<file path="config.mk">
export PLATFORM = asap7
export DESIGN_NAME = significand_divider_flat
export DESIGN_NICKNAME = d
export VERILOG_FILES = /design/src/rtl/significand_divider_if.sv /design/src/rtl/significand_divider.sv /design/src/flat_wrapper.sv
export SDC_FILE = /design/constraint.sdc
export NUM_CORES = 1
export LEC_CHECK = 0
export BUFFER_PORTS_ARGS = -buffer_cell BUFx2_ASAP7_75t_R
export CORE_ASPECT_RATIO = 1.1
export CORE_MARGIN = 1
export CORE_UTILIZATION = 60
export CORNER = WC
export CTS_CLUSTER_SIZE = 8
export DETAILED_ROUTE_END_ITERATION = 16
export GPL_ROUTABILITY_DRIVEN = 0
export PLACE_DENSITY = 0.82
export SLEW_MARGIN = 25
export SYNTH_ARGS = -nofsm -noshare
export SYNTH_HDL_FRONTEND = slang
export SYNTH_SLANG_ARGS = --single-unit
</file>
<file path="constraint.sdc">
# times in ps, capacitances in fF
create_clock -name clk -period 1030 [get_ports clk]
set_clock_uncertainty 5 [all_clocks]
set_input_delay 154.5 -clock clk [delete_from_list [all_inputs] [get_ports clk]]
set_output_delay 154.5 -clock clk [all_outputs]
set_load 2 [all_outputs]
</file>
<file path="src/rtl/significand_divider_if.sv">
// Handshake and data bundle for the radix-2 significand divider.
// The requester (master) drives start/a/b; the divider (slave) returns
// busy/done and the registered quotient, sticky and divide-by-zero flags.
interface significand_divider_if #(
  parameter int W = 53,
  parameter int N = W + 2
);
  logic         start;
  logic [W-1:0] a;
  logic [W-1:0] b;
  logic         busy;
  logic         done;
  logic [N-1:0] quotient;
  logic         sticky;
  logic         dz;

  modport master (
    output start, a, b,
    input  busy, done, quotient, sticky, dz
  );

  modport slave (
    input  start, a, b,
    output busy, done, quotient, sticky, dz
  );
endinterface

</file>
<file path="src/rtl/significand_divider.sv">
// Sequential radix-2 restoring divider for normalized significands.
// One quotient bit retires per clock; N iterations produce
// floor(a*2^(N-1)/b) plus a sticky bit for the final remainder.
// A zero divisor skips iteration and reports all-ones/sticky/dz one edge
// after the request is sampled, without ever raising busy.
module significand_divider #(
  parameter int W = 53,
  parameter int N = W + 2
) (
  input  logic                 clk,
  input  logic                 reset,
  significand_divider_if.slave bus
);

  localparam int CW = $clog2(N);
  localparam logic [CW-1:0] LAST_COUNT = CW'(N - 1);

  typedef enum logic {
    IDLE = 1'b0,
    RUN  = 1'b1
  } state_t;

  // Architectural state
  state_t        state_r;
  logic [W:0]    rem_r;
  logic [W-1:0]  div_r;
  logic [N-1:0]  q_r;
  logic [CW-1:0] count_r;
  logic          busy_r;
  logic          done_r;
  logic [N-1:0]  quotient_r;
  logic          sticky_r;
  logic          dz_r;
  // Set on the edge that samples a zero-divisor request; the flags are
  // published on the following edge so the dz case takes one cycle.
  logic          dz_pend_r;

  // Next-state values
  state_t        state_s;
  logic [W:0]    rem_s;
  logic [W-1:0]  div_s;
  logic [N-1:0]  q_s;
  logic [CW-1:0] count_s;
  logic          busy_s;
  logic          done_s;
  logic [N-1:0]  quotient_s;
  logic          sticky_s;
  logic          dz_s;
  logic          dz_pend_s;

  // Iteration datapath
  logic [W+1:0]  diff_s;
  logic          bit_s;
  logic [W:0]    r_s;
  logic [N-1:0]  q_shift_s;

  // Trial subtraction: a clear sign bit means the divisor fits and the
  // remainder is replaced by the difference; otherwise it is restored.
  always_comb begin
    diff_s    = {1'b0, rem_r} - {2'b00, div_r};
    bit_s     = ~diff_s[W+1];
    if (bit_s) begin
      r_s = diff_s[W:0];
    end else begin
      r_s = rem_r;
    end
    q_shift_s = (q_r << 1) | {{(N-1){1'b0}}, bit_s};
  end

  // Next-state and output logic for the IDLE/RUN controller.
  always_comb begin
    state_s    = state_r;
    rem_s      = rem_r;
    div_s      = div_r;
    q_s        = q_r;
    count_s    = count_r;
    busy_s     = busy_r;
    done_s     = 1'b0;
    quotient_s = quotient_r;
    sticky_s   = sticky_r;
    dz_s       = dz_r;
    dz_pend_s  = 1'b0;

    case (state_r)
      IDLE: begin
        if (bus.start) begin
          if (bus.b != {W{1'b0}}) begin
            rem_s   = {1'b0, bus.a};
            div_s   = bus.b;
            q_s     = {N{1'b0}};
            count_s = {CW{1'b0}};
            busy_s  = 1'b1;
            dz_s    = 1'b0;
            state_s = RUN;
          end else begin
            dz_pend_s = 1'b1;
            state_s   = IDLE;
          end
        end else begin
          state_s = IDLE;
        end
      end

      RUN: begin
        q_s     = q_shift_s;
        rem_s   = {r_s[W-1:0], 1'b0};
        count_s = count_r + {{(CW-1){1'b0}}, 1'b1};
        if (count_r == LAST_COUNT) begin
          quotient_s = q_shift_s;
          sticky_s   = (r_s != {(W+1){1'b0}});
          done_s     = 1'b1;
          busy_s     = 1'b0;
          state_s    = IDLE;
        end else begin
          state_s = RUN;
        end
      end

      default: begin
        busy_s  = 1'b0;
        state_s = IDLE;
      end
    endcase

    // A pending zero-divisor result completes here; it owns the result
    // flags on this edge even if a new request is accepted alongside it.
    if (dz_pend_r) begin
      quotient_s = {N{1'b1}};
      sticky_s   = 1'b1;
      dz_s       = 1'b1;
      done_s     = 1'b1;
    end else begin
      dz_s = dz_s;
    end
  end

  // State and result registers with synchronous reset.
  always_ff @(posedge clk) begin
    if (reset) begin
      state_r    <= IDLE;
      rem_r      <= {(W+1){1'b0}};
      div_r      <= {W{1'b0}};
      q_r        <= {N{1'b0}};
      count_r    <= {CW{1'b0}};
      busy_r     <= 1'b0;
      done_r     <= 1'b0;
      quotient_r <= {N{1'b0}};
      sticky_r   <= 1'b0;
      dz_r       <= 1'b0;
      dz_pend_r  <= 1'b0;
    end else begin
      state_r    <= state_s;
      rem_r      <= rem_s;
      div_r      <= div_s;
      q_r        <= q_s;
      count_r    <= count_s;
      busy_r     <= busy_s;
      done_r     <= done_s;
      quotient_r <= quotient_s;
      sticky_r   <= sticky_s;
      dz_r       <= dz_s;
      dz_pend_r  <= dz_pend_s;
    end
  end

  assign bus.busy     = busy_r;
  assign bus.done     = done_r;
  assign bus.quotient = quotient_r;
  assign bus.sticky   = sticky_r;
  assign bus.dz       = dz_r;

endmodule

</file>
<file path="src/flat_wrapper.sv">
// flat-port wrapper written by rule: the top's interface ports become plain ports
module significand_divider_flat 
#(
  parameter int W = 53,
  parameter int N = W + 2
)
  (clk, reset, bus_start, bus_a, bus_b, bus_busy, bus_done, bus_quotient, bus_sticky, bus_dz);
  significand_divider_if #(.W(W), .N(N)) bus_i ();
  input  logic clk;
  input  logic reset;
  input wire logic [$bits(bus_i.start)-1:0] bus_start;
  input wire logic [$bits(bus_i.a)-1:0] bus_a;
  input wire logic [$bits(bus_i.b)-1:0] bus_b;
  output wire logic [$bits(bus_i.busy)-1:0] bus_busy;
  output wire logic [$bits(bus_i.done)-1:0] bus_done;
  output wire logic [$bits(bus_i.quotient)-1:0] bus_quotient;
  output wire logic [$bits(bus_i.sticky)-1:0] bus_sticky;
  output wire logic [$bits(bus_i.dz)-1:0] bus_dz;
  assign bus_i.start = bus_start;
  assign bus_i.a = bus_a;
  assign bus_i.b = bus_b;
  assign bus_busy = bus_i.busy;
  assign bus_done = bus_i.done;
  assign bus_quotient = bus_i.quotient;
  assign bus_sticky = bus_i.sticky;
  assign bus_dz = bus_i.dz;
  significand_divider #(.W(W), .N(N)) u_core (.clk(clk), .reset(reset), .bus(bus_i));
endmodule
</file>
==> flow_summary.toml, run 1 <==
[status]
status = "completed"

[floorplanning]
dieArea_um2 = 491
die_w_um = 21.2
pin_count = 168
rows = 77
initial_core_util_pct = 61.1
die_h_um = 23.1
core_area_um2 = 399

[clock_network]
cts_buffer_depth = 3
cts_root_buf = "BUFx4"
cts-hold-fix-buffers = 0
cts_num_sinks = 228
clk_pin_slew_worst_paths_ps = 22
clock_latency_ps = 150
post-cts-setup-buffers = 0
postCtsResizedCells = 0
cts-htree-levels = 2
cts_buffers = 35
cts_tree = "built"

[cells_and_area]
mostFrequentLayoutCells = "DFFHQNx1, INVx1, BUFx2, AND2x2, AO21x1"
multi_input_area_um2 = 153
drive_above_1_share_pct = 42.4
diodes = 0
nets = 2201
fillerInstances = 2114
final_common_cell = "DFFHQNx1"
seq_area_um2 = 66.5
area_growth_pct = 5.87
final_util_pct = 64.7

[worst_setup_path]
critPathMaxFanout = 30
r2r_setup_slack_ps = 87
regToRegEndpoint = "u_core.bus.sticky"
r2r_cells = 13
critPathBufInv = 1
cp_slowest_cell = "DFFHQNx1"
crit_type = "reg2reg"
cp-end-kind = "flip-flop"
required_ps = 1158
crit_arrival_ps = 1071
slowest_delay_ps = 115
crit_top_cell = "OR5x1"
path_delay_family = "simple AND/OR/NAND/NOR gates"
start_kind = "flip-flop"
r2r-start = "u_core.rem_r[22]"
path_cells = "INVx1 > AO22x1 > AO32x2 > AO22x2 > AOI22x1 > AND4x2 > AND2x4 > OA211x2 > OAI22x1 > OR5x1 > OR5x1 > OR4x1 > OA31x2"

[synth]
yosys_warnings = 1
syn-cell-area_um2 = 244
avgSynthCellArea_um2 = 0.118
synth_ff_type = "DFFHQNx1"
postSynthCellCount = 2061
seq_area_frac_synth_pct = 27.3
async_flop_share_pct = 0
ys_ff_latch = 228
synth_cell_types = 47
synth_fp_nets = 2171

[timing]
fmax_mhz = 1060
slew_violations = 0
rsz0062_at_grt = "false"
worst_slew_pin_slew_ps = 227
fin_crit_ps = 943
slew_headroom_pct = 29.2
final-setup-viol-count = 0
tns_ps = 0
hold_violations = 0
fin_crit_sh_pct = 91.5

[power_and_ir_drop]
power_leakage_nw = 3240
finalPower_w = 0.000794
power_density_mw_per_mm2 = 3080
vdd_drop_max_mv = 1.11

[min_path]
holdCritStartpoint = "bus_b[6]"
hold_end = "u_core.div_r[6]"
whs_path_depth = 2
hold_path_class = "in2reg"

[global_route]
grt_pass1_vias = 17000
grt_pass1_wl_mm = 8.91
track_usage_pct = 14.0
grt_start_max_net_pins = 86
overflow = 0

[drt]
via_count = 19000
wl_per_cell_um = 2.60
routed_wl_mm = 5.88
drcViolationCount = 0
drt_iter0_drc = 462
avgViaCountPerCell = 8.37
postRouteAntennaNets = 0
detail_route.first_pass.iterations = 4

[placement]
dp_hpwl_mm = 4.39
io_buffers = 167

[run]
cap_violations = 0
## worst max path at each step
stage                     start           endpoint  slack [ps]  cells after the start
2_1_floorplan   u_core.div_r[0]  u_core.bus.sticky         239                     15
3_3_place_gp   u_core.rem_r[32]  u_core.bus.sticky         129                     13
3_5_place_dp   u_core.rem_r[32]  u_core.bus.sticky         115                     13
4_1_cts        u_core.rem_r[24]  u_core.bus.sticky         102                     13
5_1_grt        u_core.rem_r[22]  u_core.bus.sticky          72                     13
6_report       u_core.rem_r[22]  u_core.bus.sticky          87                     13
## sequential cells by signal, summed over array words and instances, names as in the netlist
signal and count:
u_core.bus.quotient 55, u_core.rem_r 54, u_core.div_r 53, u_core.bus.dz 1, u_core.count_r 6, u_core.state_r 1
u_core.bus.sticky 1, u_core.q_r 54, u_core.bus.busy 1, u_core.bus.done 1, u_core.dz_pend_r 1
## stage by stage
| stage | setup WS (ps) | area, um2 | hold slack [ps] | std cells |
|---|---|---|---|---|
| 2_1_floorplan | 239 | 244 | 89.5 | 2061 |
| 3_3_place_gp | 129 | 246 | 92.4 | 2192 |
| 3_5_place_dp | 115 | 247 | 94.0 | 2196 |
| 4_1_cts | 102 | 255 | 46.0 | 2253 |
| 5_1_grt | 72.0 | 258 | 39.1 | 2265 |
| 6_report | 87.4 | 258 | 51.3 | 2265 |
## Yosys cell counts (4+ instances only)
cell / count / area share, %
AND2x2: 189 / 6.8
AND3x1: 53 / 1.9
AND4x1: 30 / 1.3
AO21x1: 181 / 6.5
AO221x1: 16 / 0.96
AO22x1: 22 / 1.2
AO32x1: 13 / 0.62
AOI211x1: 16 / 1.1
AOI21x1: 75 / 3.6
AOI221x1: 4 / 0.34
AOI22x1: 4 / 0.24
BUFx2: 190 / 5.7
BUFx3: 11 / 0.39
DFFHQNx1: 228 / 27
INVx1: 199 / 3.6
MAJx2: 16 / 0.86
NAND2x1: 126 / 4.5
NAND3x1: 9 / 0.59
NOR2x1: 86 / 3.1
NOR3x1: 7 / 0.46
OA211x2: 177 / 8.5
OA21x2: 95 / 4.0
OA31x2: 6 / 0.54
OAI21x1: 18 / 0.86
OR2x2: 18 / 0.65
OR3x1: 89 / 3.2
OR4x1: 20 / 0.84
OR5x1: 11 / 0.53
XNOR2x1: 8 / 0.57
XNOR2x2: 108 / 7.1
XOR2x2: 10 / 0.66
## layout make-up
class / count / share of cell area [%]
multi-input cells: 1426 / 59.2
flip-flops and latches: 228 / 25.8
repair buffers: 201 / 6.84
inverters: 199 / 3.40
clock buffers: 55 / 3.00
well taps: 154 / 1.74
clock inverters: 2 / 0.0678
## kinds of logic (layout without fill, tap and decap cells)
group / count (synthesis) / after routing / share of synthesized area, %
XOR/XNOR: 126 / 126 / 8.34
flip-flops: 228 / 228 / 27.3
AND/OR/NAND/NOR: 645 / 645 / 24.2
adder cells (fa/ha/maj): 17 / 17 / 0.945
AO/OA/AOI/OAI: 638 / 638 / 29.2
buffers and inverters: 407 / 457 / 10.1
## where the power goes
group / total [W] / switching, W / internal [W]
clock network: 0.000186 / 0.0000781 / 0.000108
registers: 0.000241 / 0.0000177 / 0.000222
logic: 0.000367 / 0.000179 / 0.000185
## layer usage
layer  wire (um)  GRT usage [%]  vias to the layer above
M6             3         0.0126                        3
M1             -              -                     7102
M4           714           3.64                      210
M3          2860           28.8                     1388
M7             1         0.0690                        -
M5           284           4.82                        5
M2          2020           30.8                    10300
(Power assumes the default switching activity.)
==> run 2: changes to the inputs <==
- PLACE_DENSITY: 0.82 -> 0.89
==> run 2 against run 1 <==
Die area stayed put; via count is 1.7% lower; hold slack better by 1.6 ps; sequential power hardly changed; non-clock buffer count is 7 lower; critical path depth is 1 higher; global-route usage is 0.15 points lower; wire length is 1.5% lower; critical path type unchanged.
==> flow_summary.toml, run 2 (synthesis results as in run 1) <==
[status]
status = "completed"

[worst_setup_path]
start_kind = "flip-flop"
critPathMaxFanout = 19
r2r_cells = 14
r2r-start = "u_core.rem_r[24]"
cp-end-kind = "flip-flop"
required_ps = 1158
r2r_setup_slack_ps = 57
crit_type = "reg2reg"
crit_arrival_ps = 1101
regToRegEndpoint = "u_core.bus.sticky"

[clock_network]
cts_buffers = 34
post-cts-setup-buffers = 0
cts-htree-levels = 2
cts_root_buf = "BUFx4"
postCtsResizedCells = 0
cts_num_sinks = 228
clock_latency_ps = 149
cts_tree = "built"
clk_pin_slew_worst_paths_ps = 23
cts-hold-fix-buffers = 0
cts_buffer_depth = 3

[timing]
hold_violations = 0
slew_violations = 0
hold_slack_ps = 52.8
rsz0062_at_grt = "false"
final-setup-viol-count = 0
worst_slew_pin_slew_ps = 227
fin_crit_sh_pct = 94.5
tns_ps = 0
fmax_mhz = 1030
fin_crit_ps = 973
slew_headroom_pct = 29.1

[cells_and_area]
drive_above_1_share_pct = 42.0
multi_input_area_um2 = 153
diodes = 0
largest_register_ff_count = 55
stdcell_count = 2248
final_common_cell = "DFFHQNx1"
area_growth_pct = 4.56
fillerInstances = 1998
seq_area_um2 = 66.5
nets = 2193
stdcell_area_um2 = 255
mostFrequentLayoutCells = "DFFHQNx1, INVx1, AND2x2, BUFx2, AO21x1"

[power_and_ir_drop]
finalPower_w = 0.000774
power_leakage_nw = 3160
vdd_drop_max_mv = 1.13
power_density_mw_per_mm2 = 3040

[drt]
via_count = 18600
avgViaCountPerCell = 8.29
postRouteAntennaNets = 0
routed_wl_mm = 5.79
wl_per_cell_um = 2.58
drcViolationCount = 0
drt_iter0_drc = 538
detail_route.first_pass.iterations = 4

[floorplanning]
die_h_um = 23.1
pin_count = 168
rows = 77
die_w_um = 21.2
initial_core_util_pct = 61.1
dieArea_um2 = 491
core_area_um2 = 399

[global_route]
grt_busiest_layer = "M2"
grt_pass1_wl_mm = 8.87
grt_pass1_vias = 17200
grtUsagem3_pct = 28.9
m4_usage_pct = 4.06
use_m2_pct = 30.3
overflow = 0
track_usage_pct = 13.9
grt_start_max_net_pins = 89

[min_path]
holdCritStartpoint = "bus_b[3]"
hold_path_class = "in2reg"
whs_path_depth = 2
hold_end = "u_core.div_r[3]"

[run]
cap_violations = 0

[placement]
dp_hpwl_mm = 4.31
dp_cells = 2195
io_buffers = 167
dpl_cell_area_um2 = 247
-- run 2: cell types whose count changed in the layout (fill, tap and decap cells not counted), sizes merged --
cell,change
BUF,-17
-- run 2: power breakdown --
part,internal [W],leakage (nW),switching (W)
logic,0.000184,2430,0.000177
clock network,0.0000964,125,0.0000739
registers,0.000223,607,0.0000180
-- run 2: routing by layer --
metal	part of all wire, %	vias up	wire (um)
M4	14	201	812
M3	49	1487	2850
M6	0.017	0	1
M1	-	7076	-
M5	3.9	2	226
M2	33	9876	1900
M7	0	-	0
-- run 2: worst max path at each step --
stage	endpoint	depth (start not counted)	from	slack, ps
floorplan	u_core.bus.sticky	15	u_core.div_r[0]	239
global placement	u_core.bus.sticky	14	u_core.rem_r[10]	104
detailed placement	u_core.bus.sticky	14	u_core.div_r[35]	88
CTS	u_core.bus.sticky	14	u_core.rem_r[24]	79
global route	u_core.bus.sticky	14	u_core.rem_r[24]	48
finish	u_core.bus.sticky	14	u_core.rem_r[24]	57
-- run 2: cell type report --
type / count / share of cell area [%]
Sequential cell: 228 / 26.1
Clock inverter: 2 / 0.0572
Timing Repair Buffer: 194 / 6.07
Inverter: 199 / 3.44
Tap cell: 154 / 1.76
Clock buffer: 45 / 2.65
Multi-Input combinational cell: 1426 / 59.9
-- run 2: worst max-delay path: stages, from the launching register on --
cell	delay, ps
DFFHQNx1	111
XNOR2x1	56
AND2x2	45
AO32x2	66
AO22x2	55
AOI22x1	26
AND4x2	106
NAND2x2	78
BUFx2	88
AND5x1	56
OR3x1	50
OR4x1	53
OR4x1	59
OR4x1	57
OA31x2	39
-- run 2: through the flow --
step / setup WS (ps) / util (%)
5_1_grt: 47.8 / 63.9
2_1_floorplan: 239 / -
3_3_place_gp: 104 / 61.9
3_5_place_dp: 88.2 / 61.9
6_report: 57.1 / 63.9
4_1_cts: 78.9 / 63.6
==> run 3: changes to the inputs <==
- CORE_ASPECT_RATIO: 1.1 -> 0.7
==> run 3 against run 2 <==
The flow now finishes with violations (slew limit); flip-flop and latch count did not move; clock power rose by 56%; hold slack improved by 23 ps; critical path depth did not move; maximum frequency increased by 0.35%; design area grew 1.9%; critical path type unchanged; critical endpoint unchanged; largest cell class unchanged.
==> flow_summary.toml, run 3 (synthesis results as in run 1) <==
[status]
status = "finished with violations"
violations = "slew limit"

[global_route]
grt_pass1_vias = 17200
overflow = 0
use_m2_pct = 34.2
m4_usage_pct = 8.01
track_usage_pct = 14.3
grt_start_max_net_pins = 89
grtUsagem3_pct = 25.3
grt_busiest_layer = "M2"
grt_pass1_wl_mm = 9.14

[timing]
slew_headroom_pct = -0.941
tns_ps = 0
rsz0062_at_grt = "false"
fmax_mhz = 1030
final-setup-viol-count = 0
fin_crit_sh_pct = 94.1
slew_violations = 12
hold_violations = 0
worst_slew_pin_slew_ps = 323
fin_crit_ps = 969

[cells_and_area]
mostFrequentLayoutCells = "DFFHQNx1, INVx1, AND2x2, AO21x1, BUFx2"
diodes = 0
final_common_cell = "DFFHQNx1"
drive_above_1_share_pct = 41.9
area_growth_pct = 6.52
largest_register_ff_count = 55
fillerInstances = 2028
nets = 2195

[drt]
routed_wl_mm = 6.08
avgViaCountPerCell = 8.74
postRouteAntennaNets = 0
drcViolationCount = 0
wl_per_cell_um = 2.74
via_count = 19400
detail_route.first_pass.iterations = 4
drt_iter0_drc = 476

[worst_setup_path]
r2r-start = "u_core.div_r[35]"
crit_arrival_ps = 1078
critPathMaxFanout = 18
endpoint = "u_core.bus.sticky"
regToRegEndpoint = "u_core.bus.sticky"
cp-end-kind = "flip-flop"
r2r_cells = 14
required_ps = 1139
r2r_setup_slack_ps = 61
startpoint = "u_core.div_r[35]"
crit_type = "reg2reg"
start_kind = "flip-flop"

[min_path]
whs_path_depth = 2
hold_path_class = "in2reg"

[power_and_ir_drop]
finalPower_w = 0.000879
netSwitchingFraction_pct = 33.4
p_int_w = 0.000582
p_comb_share_pct = 42.1
vdd_drop_max_mv = 1.48
power_frac_clock_pct = 30.2
switchingPower_w = 0.000293
power_leakage_nw = 3320
pwr-share-seq_pct = 27.6
power_density_mw_per_mm2 = 3380

[run]
cap_violations = 0

[floorplanning]
pin_count = 168
dieArea_um2 = 492
die_w_um = 26.1
rows = 62
core_area_um2 = 402
initial_core_util_pct = 60.6
die_h_um = 18.9

[clock_network]
cts_buffers = 34
clock_latency_ps = 127
cts_root_buf = "BUFx8"
postCtsResizedCells = 0
cts-htree-levels = 2
clk_pin_slew_worst_paths_ps = 15
cts_num_sinks = 228
cts_buffer_depth = 3
cts-hold-fix-buffers = 0
post-cts-setup-buffers = 0
cts_tree = "built"

[placement]
dp_hpwl_mm = 4.42
io_buffers = 167
## run 3: changes by cell type in the layout (fill, tap and decap cells not counted), moves of 5 or more
cell	previous run	this run
BUFx10	0	5
BUFx16f	2	32
BUFx2	187	179
BUFx4	5	0
BUFx6f	7	2
BUFx8	30	6
## run 3: worst min-delay path by stage
stage / from / to
finish: bus_b[20] / u_core.div_r[20]
global route: bus_b[23] / u_core.div_r[23]
CTS: bus_b[16] / u_core.div_r[16]
detailed placement: u_core.bus.dz / u_core.bus.dz
global placement: u_core.bus.dz / u_core.bus.dz
floorplan: u_core.bus.dz / u_core.bus.dz
## run 3: final cells by class
cell class	count	area (um2)	share of cell area, %
clock buffers	42	11.0	4.24
clock inverters	2	0.219	0.0842
inverters	199	8.76	3.38
multi-input cells	1426	153	58.8
flip-flops and latches	228	66.5	25.6
well taps	124	3.62	1.39
repair buffers	196	16.8	6.47
## run 3: layer usage
| layer | up-vias | wire length [um] |
|---|---|---|
| M5 | 8 | 211 |
| M7 | - | 0 |
| M1 | 7078 | - |
| M4 | 242 | 1180 |
| M3 | 1852 | 2610 |
| M2 | 10200 | 2070 |
| M6 | 0 | 5 |
## run 3: through the flow
step	setup WS [ps]	instances	utilization, %	hold slack (ps)	cell area [um2]
finish	60.5	2217	64.5	76.0	260
global route	49.9	2217	64.5	72.4	260
floorplan	239	2061	-	89.5	244
CTS	79.3	2205	63.8	74.0	257
global placement	109	2161	61.0	92.7	245
detailed placement	85.2	2161	61.0	93.4	245
## run 3: power groups by stage
stage | Sequential, W | Clock, W | Combinational (W)
2_1_floorplan | 0.000242 | 0 | 0.000324
3_3_place_gp | 0.000247 | 0 | 0.000355
3_5_place_dp | 0.000248 | 0 | 0.000357
4_1_cts | 0.000243 | 0.000267 | 0.000359
5_1_grt | 0.000243 | 0.000275 | 0.000379
6_report | 0.000243 | 0.000266 | 0.000370
## run 3: worst max-delay path: stages, from the launching register on
cell and delay (ps):
DFFHQNx1 106, XNOR2x2 74, AND2x2 33, AO32x1 52, AO21x1 58, AOI22x1 36, AND4x2 108, NAND2x2 75
BUFx3 76, AND5x1 50, OR3x1 55, OR4x1 56, OR4x1 66, OR4x1 58, OA31x2 39
